### config.mk
export PLATFORM = asap7
export DESIGN_NAME = alu_unit
export DESIGN_NICKNAME = d
export VERILOG_FILES = /design/src/rtl/alu_unit.sv
export SDC_FILE = /design/constraint.sdc
export NUM_CORES = 1
export LEC_CHECK = 0
export ABC_AREA = 1
export BUFFER_PORTS_ARGS = -buffer_cell BUFx2_ASAP7_75t_R
export CAP_MARGIN = 20
export CELL_PAD_IN_SITES_DETAIL_PLACEMENT = 0
export CELL_PAD_IN_SITES_GLOBAL_PLACEMENT = 1
export CORE_UTILIZATION = 39
export CORNER = WC
export DETAILED_ROUTE_END_ITERATION = 8
export PLACE_DENSITY_LB_ADDON = 0.1
export REMOVE_ABC_BUFFERS = 1
export SLEW_MARGIN = 20
export SYNTH_ARGS = -nofsm -noshare
export SYNTH_HDL_FRONTEND = slang
export SYNTH_SLANG_ARGS = --single-unit
### constraint.sdc
# times in ps, capacitances in fF
create_clock -name clk -period 2710 [get_ports clk]
set_input_delay 406.5 -clock clk [delete_from_list [all_inputs] [get_ports clk]]
set_output_delay 406.5 -clock clk [all_outputs]
set_load 2 [all_outputs]
### src/rtl/alu_unit.sv
// alu_unit: single-cycle integer ALU feeding a 2-entry result buffer.
// Results are handed to the ROB through a valid/ready head interface.
module alu_unit (
    input  logic        clk,
    input  logic        rst,
    input  logic        is_empty_from_rs,
    input  logic [5:0]  op_from_rs,
    input  logic [31:0] v1_from_rs,
    input  logic [31:0] v2_from_rs,
    input  logic [31:0] imm_from_rs,
    input  logic [31:0] pc_from_rs,
    input  logic        is_exception_from_rob,
    input  logic        is_ready_from_rob,
    output logic        is_valid_to_rob,
    output logic [31:0] pc_to_rob,
    output logic [31:0] data_to_rob,
    output logic [31:0] target_pc_to_rob,
    output logic        is_jump_to_rob,
    output logic        is_stall_to_rs,
    output logic        overflow_err
);

    localparam logic [5:0] OP_LUI   = 6'd1;
    localparam logic [5:0] OP_AUIPC = 6'd2;
    localparam logic [5:0] OP_JAL   = 6'd3;
    localparam logic [5:0] OP_JALR  = 6'd4;
    localparam logic [5:0] OP_BEQ   = 6'd5;
    localparam logic [5:0] OP_BNE   = 6'd6;
    localparam logic [5:0] OP_BLT   = 6'd7;
    localparam logic [5:0] OP_BGE   = 6'd8;
    localparam logic [5:0] OP_BLTU  = 6'd9;
    localparam logic [5:0] OP_BGEU  = 6'd10;
    localparam logic [5:0] OP_ADDI  = 6'd11;
    localparam logic [5:0] OP_SLTI  = 6'd12;
    localparam logic [5:0] OP_SLTIU = 6'd13;
    localparam logic [5:0] OP_XORI  = 6'd14;
    localparam logic [5:0] OP_ORI   = 6'd15;
    localparam logic [5:0] OP_ANDI  = 6'd16;
    localparam logic [5:0] OP_SLLI  = 6'd17;
    localparam logic [5:0] OP_SRLI  = 6'd18;
    localparam logic [5:0] OP_SRAI  = 6'd19;
    localparam logic [5:0] OP_ADD   = 6'd20;
    localparam logic [5:0] OP_SUB   = 6'd21;
    localparam logic [5:0] OP_SLL   = 6'd22;
    localparam logic [5:0] OP_SLT   = 6'd23;
    localparam logic [5:0] OP_SLTU  = 6'd24;
    localparam logic [5:0] OP_XOR   = 6'd25;
    localparam logic [5:0] OP_SRL   = 6'd26;
    localparam logic [5:0] OP_SRA   = 6'd27;
    localparam logic [5:0] OP_OR    = 6'd28;
    localparam logic [5:0] OP_AND   = 6'd29;

    logic [31:0] pc_q   [2];
    logic [31:0] pc_d   [2];
    logic [31:0] data_q [2];
    logic [31:0] data_d [2];
    logic [31:0] tgt_q  [2];
    logic [31:0] tgt_d  [2];
    logic [1:0]  jmp_q;
    logic [1:0]  jmp_d;
    logic [1:0]  count_q;
    logic [1:0]  count_d;
    logic        head_q;
    logic        head_d;
    logic        tail_q;
    logic        tail_d;
    logic        ovf_q;
    logic        ovf_d;

    logic [31:0] op2;
    logic [4:0]  shamt;
    logic [31:0] pc_plus4;
    logic [31:0] pc_plus_imm;
    logic [31:0] jalr_sum;
    logic        is_itype;
    logic        eq;
    logic        lt_s;
    logic        lt_u;
    logic        taken;
    logic [31:0] res_data;
    logic [31:0] res_tgt;
    logic        res_jmp;
    logic        push;
    logic        pop;

    // Execute: decode op and compute data/target/jump for the issued slot.
    always_comb begin
        is_itype    = (op_from_rs >= OP_ADDI) && (op_from_rs <= OP_SRAI);
        op2         = is_itype ? imm_from_rs : v2_from_rs;
        shamt       = op2[4:0];
        pc_plus4    = pc_from_rs + 32'd4;
        pc_plus_imm = pc_from_rs + imm_from_rs;
        jalr_sum    = v1_from_rs + imm_from_rs;
        eq          = (v1_from_rs == v2_from_rs);
        lt_s        = ($signed(v1_from_rs) < $signed(v2_from_rs));
        lt_u        = (v1_from_rs < v2_from_rs);
        taken       = 1'b0;
        res_data    = 32'd0;
        res_tgt     = pc_plus4;
        res_jmp     = 1'b0;
        case (op_from_rs)
            OP_LUI:   res_data = imm_from_rs;
            OP_AUIPC: res_data = pc_plus_imm;
            OP_JAL: begin
                res_data = pc_plus4;
                res_tgt  = pc_plus_imm;
                res_jmp  = 1'b1;
            end
            OP_JALR: begin
                res_data = pc_plus4;
                res_tgt  = {jalr_sum[31:1], 1'b0};
                res_jmp  = 1'b1;
            end
            OP_BEQ:   taken = eq;
            OP_BNE:   taken = !eq;
            OP_BLT:   taken = lt_s;
            OP_BGE:   taken = !lt_s;
            OP_BLTU:  taken = lt_u;
            OP_BGEU:  taken = !lt_u;
            OP_ADDI,
            OP_ADD:   res_data = v1_from_rs + op2;
            OP_SUB:   res_data = v1_from_rs - op2;
            OP_SLTI,
            OP_SLT:   res_data = {31'd0, $signed(v1_from_rs) < $signed(op2)};
            OP_SLTIU,
            OP_SLTU:  res_data = {31'd0, v1_from_rs < op2};
            OP_XORI,
            OP_XOR:   res_data = v1_from_rs ^ op2;
            OP_ORI,
            OP_OR:    res_data = v1_from_rs | op2;
            OP_ANDI,
            OP_AND:   res_data = v1_from_rs & op2;
            OP_SLLI,
            OP_SLL:   res_data = v1_from_rs << shamt;
            OP_SRLI,
            OP_SRL:   res_data = v1_from_rs >> shamt;
            OP_SRAI,
            OP_SRA:   res_data = $unsigned($signed(v1_from_rs) >>> shamt);
            default:  res_data = 32'd0;
        endcase
        if (taken) begin
            res_tgt = pc_plus_imm;
            res_jmp = 1'b1;
        end
    end

    // Buffer control: push/pop/flush bookkeeping and sticky drop flag.
    always_comb begin
        pc_d    = pc_q;
        data_d  = data_q;
        tgt_d   = tgt_q;
        jmp_d   = jmp_q;
        count_d = count_q;
        head_d  = head_q;
        tail_d  = tail_q;
        pop  = (count_q != 2'd0) && is_ready_from_rob
            && !is_exception_from_rob;
        push = !is_empty_from_rs && ((count_q != 2'd2) || pop)
            && !is_exception_from_rob;
        ovf_d = ovf_q | (!is_exception_from_rob && !is_empty_from_rs
            && (count_q == 2'd2) && !pop);
        if (is_exception_from_rob) begin
            count_d = 2'd0;
            head_d  = 1'b0;
            tail_d  = 1'b0;
        end else begin
            if (push) begin
                pc_d[tail_q]   = pc_from_rs;
                data_d[tail_q] = res_data;
                tgt_d[tail_q]  = res_tgt;
                jmp_d[tail_q]  = res_jmp;
                tail_d         = !tail_q;
            end
            if (pop) head_d = !head_q;
            count_d = count_q + {1'b0, push} - {1'b0, pop};
        end
    end

    // State registers; reset is asynchronous and wipes the buffer contents.
    always_ff @(posedge clk or posedge rst) begin
        if (rst) begin
            pc_q    <= '{default: 32'd0};
            data_q  <= '{default: 32'd0};
            tgt_q   <= '{default: 32'd0};
            jmp_q   <= 2'd0;
            count_q <= 2'd0;
            head_q  <= 1'b0;
            tail_q  <= 1'b0;
            ovf_q   <= 1'b0;
        end else begin
            pc_q    <= pc_d;
            data_q  <= data_d;
            tgt_q   <= tgt_d;
            jmp_q   <= jmp_d;
            count_q <= count_d;
            head_q  <= head_d;
            tail_q  <= tail_d;
            ovf_q   <= ovf_d;
        end
    end

    assign is_valid_to_rob  = (count_q != 2'd0);
    assign is_stall_to_rs   = (count_q == 2'd2);
    assign overflow_err     = ovf_q;
    assign pc_to_rob        = pc_q[head_q];
    assign data_to_rob      = data_q[head_q];
    assign target_pc_to_rob = tgt_q[head_q];
    assign is_jump_to_rob   = jmp_q[head_q];

endmodule

### asap7_excerpts/config.mk
# Excerpt of asap7/config.mk
# A value set with ?= is a default, which the design's own settings replace.
export DONT_USE_CELLS          = *x1p*_ASAP7* *xp*_ASAP7*
export DONT_USE_CELLS          += SDF* ICG*
export MIN_ROUTING_LAYER       ?= M2
export MIN_CLK_ROUTING_LAYER   ?= M4
export MAX_ROUTING_LAYER       ?= M7
### asap7_excerpts/tech.lef
# Excerpt of asap7/lef/asap7_tech_1x_201209.lef
LAYER M2
  TYPE ROUTING ;
  DIRECTION HORIZONTAL ;
  WIDTH 0.018 ;
  PITCH 0.045 0.036 ;
END M2
LAYER M3
  TYPE ROUTING ;
  DIRECTION VERTICAL ;
  PITCH 0.036 ;
  WIDTH 0.018 ;
END M3
LAYER M4
  TYPE ROUTING ;
  DIRECTION HORIZONTAL ;
  PITCH 0.048 ;
  WIDTH 0.024 ;
END M4
LAYER M5
  TYPE ROUTING ;
  DIRECTION VERTICAL ;
  PITCH 0.048 ;
  WIDTH 0.024 ;
END M5
LAYER M6
  TYPE ROUTING ;
  DIRECTION HORIZONTAL ;
  PITCH 0.064 ;
  WIDTH 0.032 ;
END M6
LAYER M7
  TYPE ROUTING ;
  DIRECTION VERTICAL ;
  PITCH 0.064 ;
  WIDTH 0.032 ;
  TYPE ROUTING ;
  DIRECTION VERTICAL ;
END M7
# Excerpt of asap7/lef/asap7sc7p5t_28_R_1x_220121a.lef
SITE asap7sc7p5t
  CLASS CORE ;
  SIZE 0.054 BY 0.270 ;
END asap7sc7p5t
### asap7_excerpts/setRC.tcl
# Excerpt of asap7/setRC.tcl
# kohm/um and fF/um, for estimates until the routed wires are extracted.
set_layer_rc -layer M2 -resistance 4.62311E-02 -capacitance 1.84542E-01
set_layer_rc -layer M3 -resistance 3.63251E-02 -capacitance 1.53955E-01
set_layer_rc -layer M4 -resistance 2.03083E-02 -capacitance 1.89434E-01
set_layer_rc -layer M5 -resistance 1.93005E-02 -capacitance 1.71593E-01
set_layer_rc -layer M6 -resistance 1.18619E-02 -capacitance 1.76146E-01
set_layer_rc -layer M7 -resistance 1.25311E-02 -capacitance 1.47030E-01
set_wire_rc -signal -resistance 3.23151E-02 -capacitance 1.73323E-01
set_wire_rc -clock -resistance 5.13971E-02 -capacitance 1.44549E-01
### asap7_excerpts/cells.lib
/* Parts of the Liberty data used for synthesis and timing (excerpt, values as in the source).
   Cells: for some kinds of gate, the type with the most total area after synthesis. It also covers
   part of the worst setup path after layout. Some of that path's arcs have their delay table, in
   full. Of an arc's conditions, only those that set its delay on the path are kept. Further tables
   are examples, with their first few index points only. Units and nominal conditions, the same in
   each file, are given once. Other cells, attributes and tables are omitted. */
/* asap7/lib/NLDM/asap7sc7p5t_AO_RVT_SS_nldm_211120.lib.gz */
library (asap7sc7p5t_AO_RVT_SS_nldm_211120) {
  delay_model : table_lookup;
  capacitive_load_unit (1,ff);
  leakage_power_unit : "1pW";
  time_unit : "1ps";
  voltage_unit : "1V";
  nom_temperature : 100;
  nom_voltage : 0.63;
  operating_conditions (PVT_0P63V_100C) {
    process : 1;
    temperature : 100;
    voltage : 0.63;
  }
  lu_table_template (delay_template_7x7_x1) {
    variable_1 : input_net_transition;
    variable_2 : total_output_net_capacitance;
  }
  cell (AOI21x1_ASAP7_75t_R) {
    area : 0.11664;
    leakage_power () {
      value : 1808.77;
    }
    pin (Y) {
      direction : output;
      function : "(!A1 * !B) + (!A2 * !B)";
      timing () {
        related_pin : "A2";
        timing_sense : negative_unate;
        timing_type : combinational;
        cell_rise (delay_template_7x7_x1) {
          index_1 ("5, 10, 20, 40, 80, 160, 320");
          index_2 ("0.36, 0.72, 1.44, 2.88, 5.76, 11.52, 23.04");
          values ( \
            "12.5109, 14.838, 19.4455, 28.5967, 46.8341, 83.2848, 156.095", \
            "13.9075, 16.2542, 20.8773, 30.0598, 48.3105, 84.7338, 157.555", \
            "16.424, 18.8221, 23.4439, 32.6812, 50.951, 87.3792, 160.26", \
            "19.9613, 22.8421, 28.1972, 37.7186, 55.9967, 92.5412, 165.263", \
            "24.6821, 28.2825, 34.9589, 46.445, 66.3129, 102.806, 175.137", \
            "30.551, 35.4307, 43.721, 58.2718, 82.5245, 122.307, 196.061", \
            "38.846, 44.9548, 55.9164, 74.4732, 104.993, 154.73, 236.706" \
          );
        }
      }
    }
    pin (A1) {
      direction : input;
      capacitance : 1.02945;
    }
    pin (A2) {
      direction : input;
      capacitance : 0.885352;
    }
    pin (B) {
      direction : input;
      capacitance : 1.06635;
    }
  }
}
/* asap7/lib/NLDM/asap7sc7p5t_OA_RVT_SS_nldm_211120.lib.gz */
library (asap7sc7p5t_OA_RVT_SS_nldm_211120) {
  cell (OAI21x1_ASAP7_75t_R) {
    area : 0.11664;
    leakage_power () {
      value : 1909.21;
    }
    pin (Y) {
      direction : output;
      function : "(!A1 * !A2) + (!B)";
    }
    pin (A1) {
      direction : input;
      capacitance : 1.02824;
    }
    pin (A2) {
      direction : input;
      capacitance : 0.874367;
    }
    pin (B) {
      direction : input;
      capacitance : 1.16756;
    }
  }
}
/* asap7/lib/NLDM/asap7sc7p5t_SEQ_RVT_SS_nldm_220123.lib */
library (asap7sc7p5t_SEQ_RVT_SS_nldm_220123) {
  power_lut_template (passive_power_template_7x1) {
    variable_1 : input_transition_time;
  }
  cell (DFFASRHQNx1_ASAP7_75t_R) {
    area : 0.37908;
    leakage_power () {
      value : 4004.39;
    }
    pin (QN) {
      direction : output;
      function : "IQN";
    }
    pin (CLK) {
      direction : input;
      capacitance : 0.433982;
      internal_power () {
        when : "(!D * !RESETN * !SETN * !QN)";
        rise_power (passive_power_template_7x1) {
          index_1 ("5, 10");
          values ( \
            "0.212268, 0.210696" \
          );
        }
      }
    }
    pin (D) {
      direction : input;
      capacitance : 0.527811;
    }
    pin (RESETN) {
      direction : input;
      capacitance : 0.704025;
    }
    pin (SETN) {
      direction : input;
      capacitance : 1.02641;
    }
    ff (IQN,IQNN) {
      clear : "!SETN";
      clocked_on : "CLK";
      next_state : "!D";
      preset : "!RESETN";
    }
  }
}
/* asap7/lib/NLDM/asap7sc7p5t_SIMPLE_RVT_SS_nldm_211120.lib.gz */
library (asap7sc7p5t_SIMPLE_RVT_SS_nldm_211120) {
  lu_table_template (delay_template_7x7_x1) {
    variable_1 : input_net_transition;
    variable_2 : total_output_net_capacitance;
  }
  cell (FAx1_ASAP7_75t_R) {
    area : 0.20412;
    pin (CON) {
      direction : output;
      function : "(!A * !B) + (!A * !CI) + (!B * !CI)";
      timing () {
        related_pin : "B";
        timing_sense : negative_unate;
        timing_type : combinational;
        when : "(!A * CI)";
        cell_rise (delay_template_7x7_x1) {
          index_1 ("5, 10, 20, 40, 80, 160, 320");
          index_2 ("0.72, 1.44, 2.88, 5.76, 11.52, 23.04, 46.08");
          values ( \
            "31.4981, 40.9516, 59.4322, 96.078, 169.004, 314.83, 606.001", \
            "32.6253, 42.1087, 60.6915, 97.3902, 170.419, 316.141, 607.473", \
            "35.271, 44.8425, 63.7825, 100.404, 173.559, 319.323, 610.668", \
            "41.2688, 50.8346, 69.5097, 106.348, 179.568, 325.024, 616.641", \
            "52.4796, 63.4268, 82.0602, 118.709, 191.967, 337.768, 628.884", \
            "67.3411, 81.8956, 105.732, 145.106, 217.882, 363.115, 653.511", \
            "86.9037, 106.052, 137.015, 189.106, 270.987, 415.418, 705.196" \
          );
        }
      }
    }
    pin (SN) {
      direction : output;
      function : "(A * B * !CI) + (A * !B * CI) + (!A * B * CI) + (!A * !B * !CI)";
    }
    pin (A) {
      direction : input;
      capacitance : 1.68142;
    }
    pin (B) {
      direction : input;
      capacitance : 1.83977;
    }
    pin (CI) {
      direction : input;
      capacitance : 1.3961;
    }
  }
  cell (NOR2x1_ASAP7_75t_R) {
    area : 0.08748;
    leakage_power () {
      value : 1352.53;
    }
    pin (Y) {
      direction : output;
      function : "(!A * !B)";
    }
    pin (A) {
      direction : input;
      capacitance : 0.940205;
    }
    pin (B) {
      direction : input;
      capacitance : 0.955654;
    }
  }
}
Cells and area after synthesis, for the excerpt's cell types
- cells by type (library cell ; count ; area of all instances (um^2)):
    DFFASRHQNx1 ; 199 ; 75.437
    OAI21x1 ; 564 ; 65.785
    AOI21x1 ; 545 ; 63.569
    NOR2x1 ; 540 ; 47.239
    FAx1 ; 6 ; 1.225
    other types (36) ; 2589 ; 229.343
    all cells ; 4443 ; 482.598

Worst setup path after layout, arc by arc
Extracted parasitics: loads include the wires, and delays are computed at the effective capacitance, not at the whole load.
- path kind: in2reg
- input arrival: 406.5 ps
- arcs (library cell ; arc ; edges ; wire delay to the input (ps) ; input slew (ps) ; fanout ; output load (fF) ; cell delay (ps) ; arrival at the output (ps)):
    BUFx2 ; A -> Y ; rise -> rise ; 0.1 ; 0.2 ; 3 ; 2.68 ; 27.0 ; 433.6
    NOR2x1 ; A -> Y ; rise -> fall ; 0.2 ; 25.5 ; 1 ; 0.61 ; 18.5 ; 452.3
    BUFx2 ; A -> Y ; fall -> fall ; 0.0 ; 16.9 ; 20 ; 15.40 ; 67.1 ; 519.4
    AND2x2 ; B -> Y ; fall -> fall ; 3.7 ; 89.3 ; 5 ; 4.78 ; 64.2 ; 587.2
    AOI21x1 ; A2 -> Y ; fall -> rise ; 0.3 ; 34.9 ; 14 ; 14.54 ; 109.1 ; 696.7
    BUFx5 ; A -> Y ; rise -> rise ; 0.3 ; 224.2 ; 45 ; 52.76 ; 126.5 ; 823.5
    NAND2x1 ; B -> Y ; rise -> fall ; 48.9 ; 230.6 ; 12 ; 13.26 ; 132.1 ; 1004.6
    NAND2x2 ; B -> Y ; fall -> rise ; 2.6 ; 175.2 ; 16 ; 21.58 ; 137.1 ; 1144.2
    NOR2x1 ; B -> Y ; rise -> fall ; 3.1 ; 201.1 ; 2 ; 3.15 ; 72.8 ; 1220.1
    FAx1 ; B -> CON ; fall -> rise ; 0.3 ; 77.7 ; 3 ; 2.38 ; 74.9 ; 1295.3
    INVx1 ; A -> Y ; rise -> fall ; 0.0 ; 113.3 ; 1 ; 1.01 ; 31.5 ; 1326.8
    NOR2x1 ; A -> Y ; fall -> rise ; 0.1 ; 34.5 ; 1 ; 1.05 ; 23.7 ; 1350.6
    AOI21x1 ; A2 -> Y ; rise -> fall ; 0.1 ; 33.3 ; 4 ; 7.10 ; 45.0 ; 1395.7
    OAI21x1 ; A2 -> Y ; fall -> rise ; 3.2 ; 86.6 ; 4 ; 4.33 ; 57.5 ; 1456.3
    NAND2x1 ; B -> Y ; rise -> fall ; 0.6 ; 83.5 ; 3 ; 2.67 ; 39.2 ; 1496.2
    NAND2x1 ; A -> Y ; fall -> rise ; 0.2 ; 46.3 ; 3 ; 2.50 ; 41.7 ; 1538.0
    AOI21x1 ; A2 -> Y ; rise -> fall ; 0.1 ; 51.3 ; 2 ; 1.51 ; 24.8 ; 1562.9
    AND2x2 ; B -> Y ; fall -> fall ; 0.1 ; 28.5 ; 1 ; 1.08 ; 35.6 ; 1598.6
    NOR2x1 ; A -> Y ; fall -> rise ; 0.1 ; 15.7 ; 2 ; 2.19 ; 26.7 ; 1625.3
    OAI21x1 ; A1 -> Y ; rise -> fall ; 0.1 ; 44.8 ; 1 ; 0.98 ; 20.1 ; 1645.6
    NAND2x1 ; B -> Y ; fall -> rise ; 0.0 ; 51.3 ; 1 ; 0.73 ; 25.3 ; 1670.9
- arrival time: 1671.0 ps
- data required time: 2796.6 ps
- path slack: 1125.6 ps

==> results.json <==
{
  "dpl-instance-area_sq_um": 505,
  "antenna_left": 0,
  "drv_slew": 0,
  "hold_violations": 0,
  "cts.sinks": 199,
  "mostFrequentLayoutCells": "564 x OAI21x1, 545 x AOI21x1, 540 x NOR2x1, 534 x NAND2x1, 525 x INVx1",
  "gp_congestion": 0.686,
  "grt_pass1_vias": 35388,
  "synthAdderAreaFrac": 0.0107,
  "stdcell_area_sq_um": 513,
  "cts_buffer_depth": 2,
  "cp.required_ps": 2797,
  "wl_per_cell_um": 3.64,
  "dieArea_sq_mm": 0.00138,
  "syn_inst": 4443,
  "syn_to_final_growth_pct": 6.40,
  "power_per_cell_area_mw_per_mm2": 798,
  "layout_commonest_cell": "OAI21x1",
  "synth.yosys.warnings": 1,
  "final.setup_skew_ps": 10.0,
  "grt_max_degree": 60,
  "r2r_slack_ps": 1673,
  "cts_buffers": 17,
  "drive_gt1_frac": 0.209,
  "grtUsageTotal": 0.156,
  "fill_cells": 7069,
  "cts_hold_buf": 0,
  "post-route-util": 0.420,
  "clk_latency_ps": 128,
  "max-slew-margin-rel": 0.242,
  "clockRootBuffer": "BUFx8",
  "start_util": 0.395,
  "yosys.cell_types.count": 41,
  "maxCapViolCount": 0,
  "fin_crit_sh": 0.585,
  "postSynthAreaPerCell_sq_um": 0.109,
  "synth_xor_area_frac": 0.0432,
  "core_sq_mm": 0.00122,
  "grt-ovfl-total": 0,
  "grt_pass1_wl_um": 25100,
  "cp_max_fo": 45,
  "critPathLaunchType": "input pin",
  "syn_area_sq_um": 483,
  "rows": 129,
  "num_vias": 42038,
  "dp_hpwl_um": 15400,
  "cts_tree": "built",
  "synth-simple-area-share": 0.319,
  "p_total_uw": 410,
  "vias_per_cell": 8.31,
  "diodes": 0,
  "ys_ff_latch": 199,
  "worstMarginPinSlew_ps": 243,
  "rsz0062_at_grt": "no",
  "hold_path_class": "reg2reg",
  "cts-resized-gates": 0,
  "path_class": "in2reg",
  "drcViolationCount": 0,
  "die_height_um": 37.2,
  "first_pass_iters": 4,
  "clock.fmax_mhz": 631,
  "h-tree-depth": 4,
  "drtIter0Drc": 587,
  "port_buffers": 238,
  "die_w_um": 37.2,
  "vdd_drop_max_v": 0.000355,
  "io_pins": 239,
  "leakagePower_nw": 5120,
  "status": "finished, final reports clean",
  "ys_seq_area_frac": 0.156,
  "drt-total-wl_um": 18400,
  "clkTransAtPathRegs_ps": 23,
  "min_period_ps": 1584,
  "nets": 4865,
  "endpoint_kind": "register",
  "synth_comb_area_leader": "compound AO/OA/AOI/OAI gates",
  "cts_setup_buffers": 0,
  "synth_compound_area_frac": 0.383,
  "critPathArrivalTime_ps": 1671,
  "setup_viol": 0
}
flip-flops by register name (all words and copies together) (netlist names):
register      cells
count_q           2
data_q           64
head_q            1
jmp_q             2
overflow_err      1
pc_q             64
tail_q            1
tgt_q            64
power breakdown:
part	internal (mW)	switching [mW]
Combinational	0.0900	0.141
Sequential	0.0893	0.0138
Clock	0.0378	0.0324
Total	0.217	0.188
worst paths after layout:
check                         startpoint         end  cells past startpoint
setup / recovery           op_from_rs[4]  data_q[54]                     21
hold / removal                data_q[35]  data_q[35]                      1
setup reg to reg                  tail_q    tgt_q[3]                      7
hold reg to reg               data_q[35]  data_q[35]                      1
max in group asynchronous            rst  data_q[21]                      5
min in group asynchronous            rst     pc_q[7]                      2
critical path, stage by stage:
cell,delay (ps)
BUFx2,27
NOR2x1,18
BUFx2,67
AND2x2,64
AOI21x1,109
BUFx5,127
NAND2x1,132
NAND2x2,137
NOR2x1,73
FAx1,75
INVx1,31
NOR2x1,24
AOI21x1,45
OAI21x1,57
NAND2x1,39
NAND2x1,42
AOI21x1,25
AND2x2,36
NOR2x1,27
OAI21x1,20
NAND2x1,25
layer usage:
metal / wire length (um) / vias up / track usage
M1: - / 14960 / -
M2: 6910 / 24097 / 0.353
M3: 8790 / 2606 / 0.311
M4: 1930 / 365 / 0.0490
M5: 782 / 8 / 0.0456
M6: 13 / 2 / 0.000756
M7: 5 / - / 0.000438
cell type report:
type | instances | area [sq um] | area share
Tie cell | 199 | 8.70 | 0.0170
Clock buffer | 20 | 5.63 | 0.0110
Tap cell | 323 | 9.42 | 0.0183
Timing Repair Buffer | 303 | 23.7 | 0.0462
Multi-Input combinational cell | 3467 | 365 | 0.710
Clock inverter | 12 | 2.29 | 0.00446
Inverter | 533 | 23.5 | 0.0458
Sequential cell | 199 | 75.4 | 0.147
stage by stage:
| step | TNS [ps] | worst slack, ps | std cells | hold slack (ps) |
|---|---|---|---|---|
| after floorplan | -13263 | -254 | 4398 | 77.6 |
| after global placement | 0 | 1077 | 5018 | 80.0 |
| after detailed placement | 0 | 1060 | 5020 | 80.3 |
| after CTS | 0 | 1194 | 5052 | 81.1 |
| after global routing | 0 | 1118 | 5056 | 82.3 |
| final | 0 | 1126 | 5056 | 80.1 |
synthesized netlist by cell type, drive strengths merged:
cell type,number,area [sq um]
OAI21,564,65.8
AO21,327,28.6
OAI22,10,1.46
AO221,9,1.31
NOR2,567,51.2
OA22,3,0.437
FA,6,1.22
NOR3,32,5.13
AOI21,545,63.6
AND3,81,7.09
DFFASRHQN,199,75.4
BUF,243,19.0
OR5,1,0.117
NAND2,542,47.9
OR4,3,0.306
AO22,4,0.525
AOI221,14,2.86
AO31,1,0.233
AOI211,18,3.15
TIEHI,1,0.0437
AO32,14,1.63
AND2,301,26.3
OA211,9,1.05
INV,533,23.3
AOI22,13,1.90
OA21,120,12.2
MAJ,30,3.94
XOR2,101,16.2
AND4,9,0.919
AND5,1,0.117
NAND3,69,11.1
OR2,15,1.31
XNOR2,29,4.65
OR3,29,2.54
cell families (layout without fill, tap and decap cells):
logic type	Yosys count	after routing
DFF	199	199
adders and majority gates	36	36
xor gates and xnor gates	130	130
and+or+nand+nor	1650	1650
AOI/OAI and AO/OA	1651	1651
buffers and inverters	776	868
other	1	199
No activity file was read; power rests on OpenSTA's default activity.
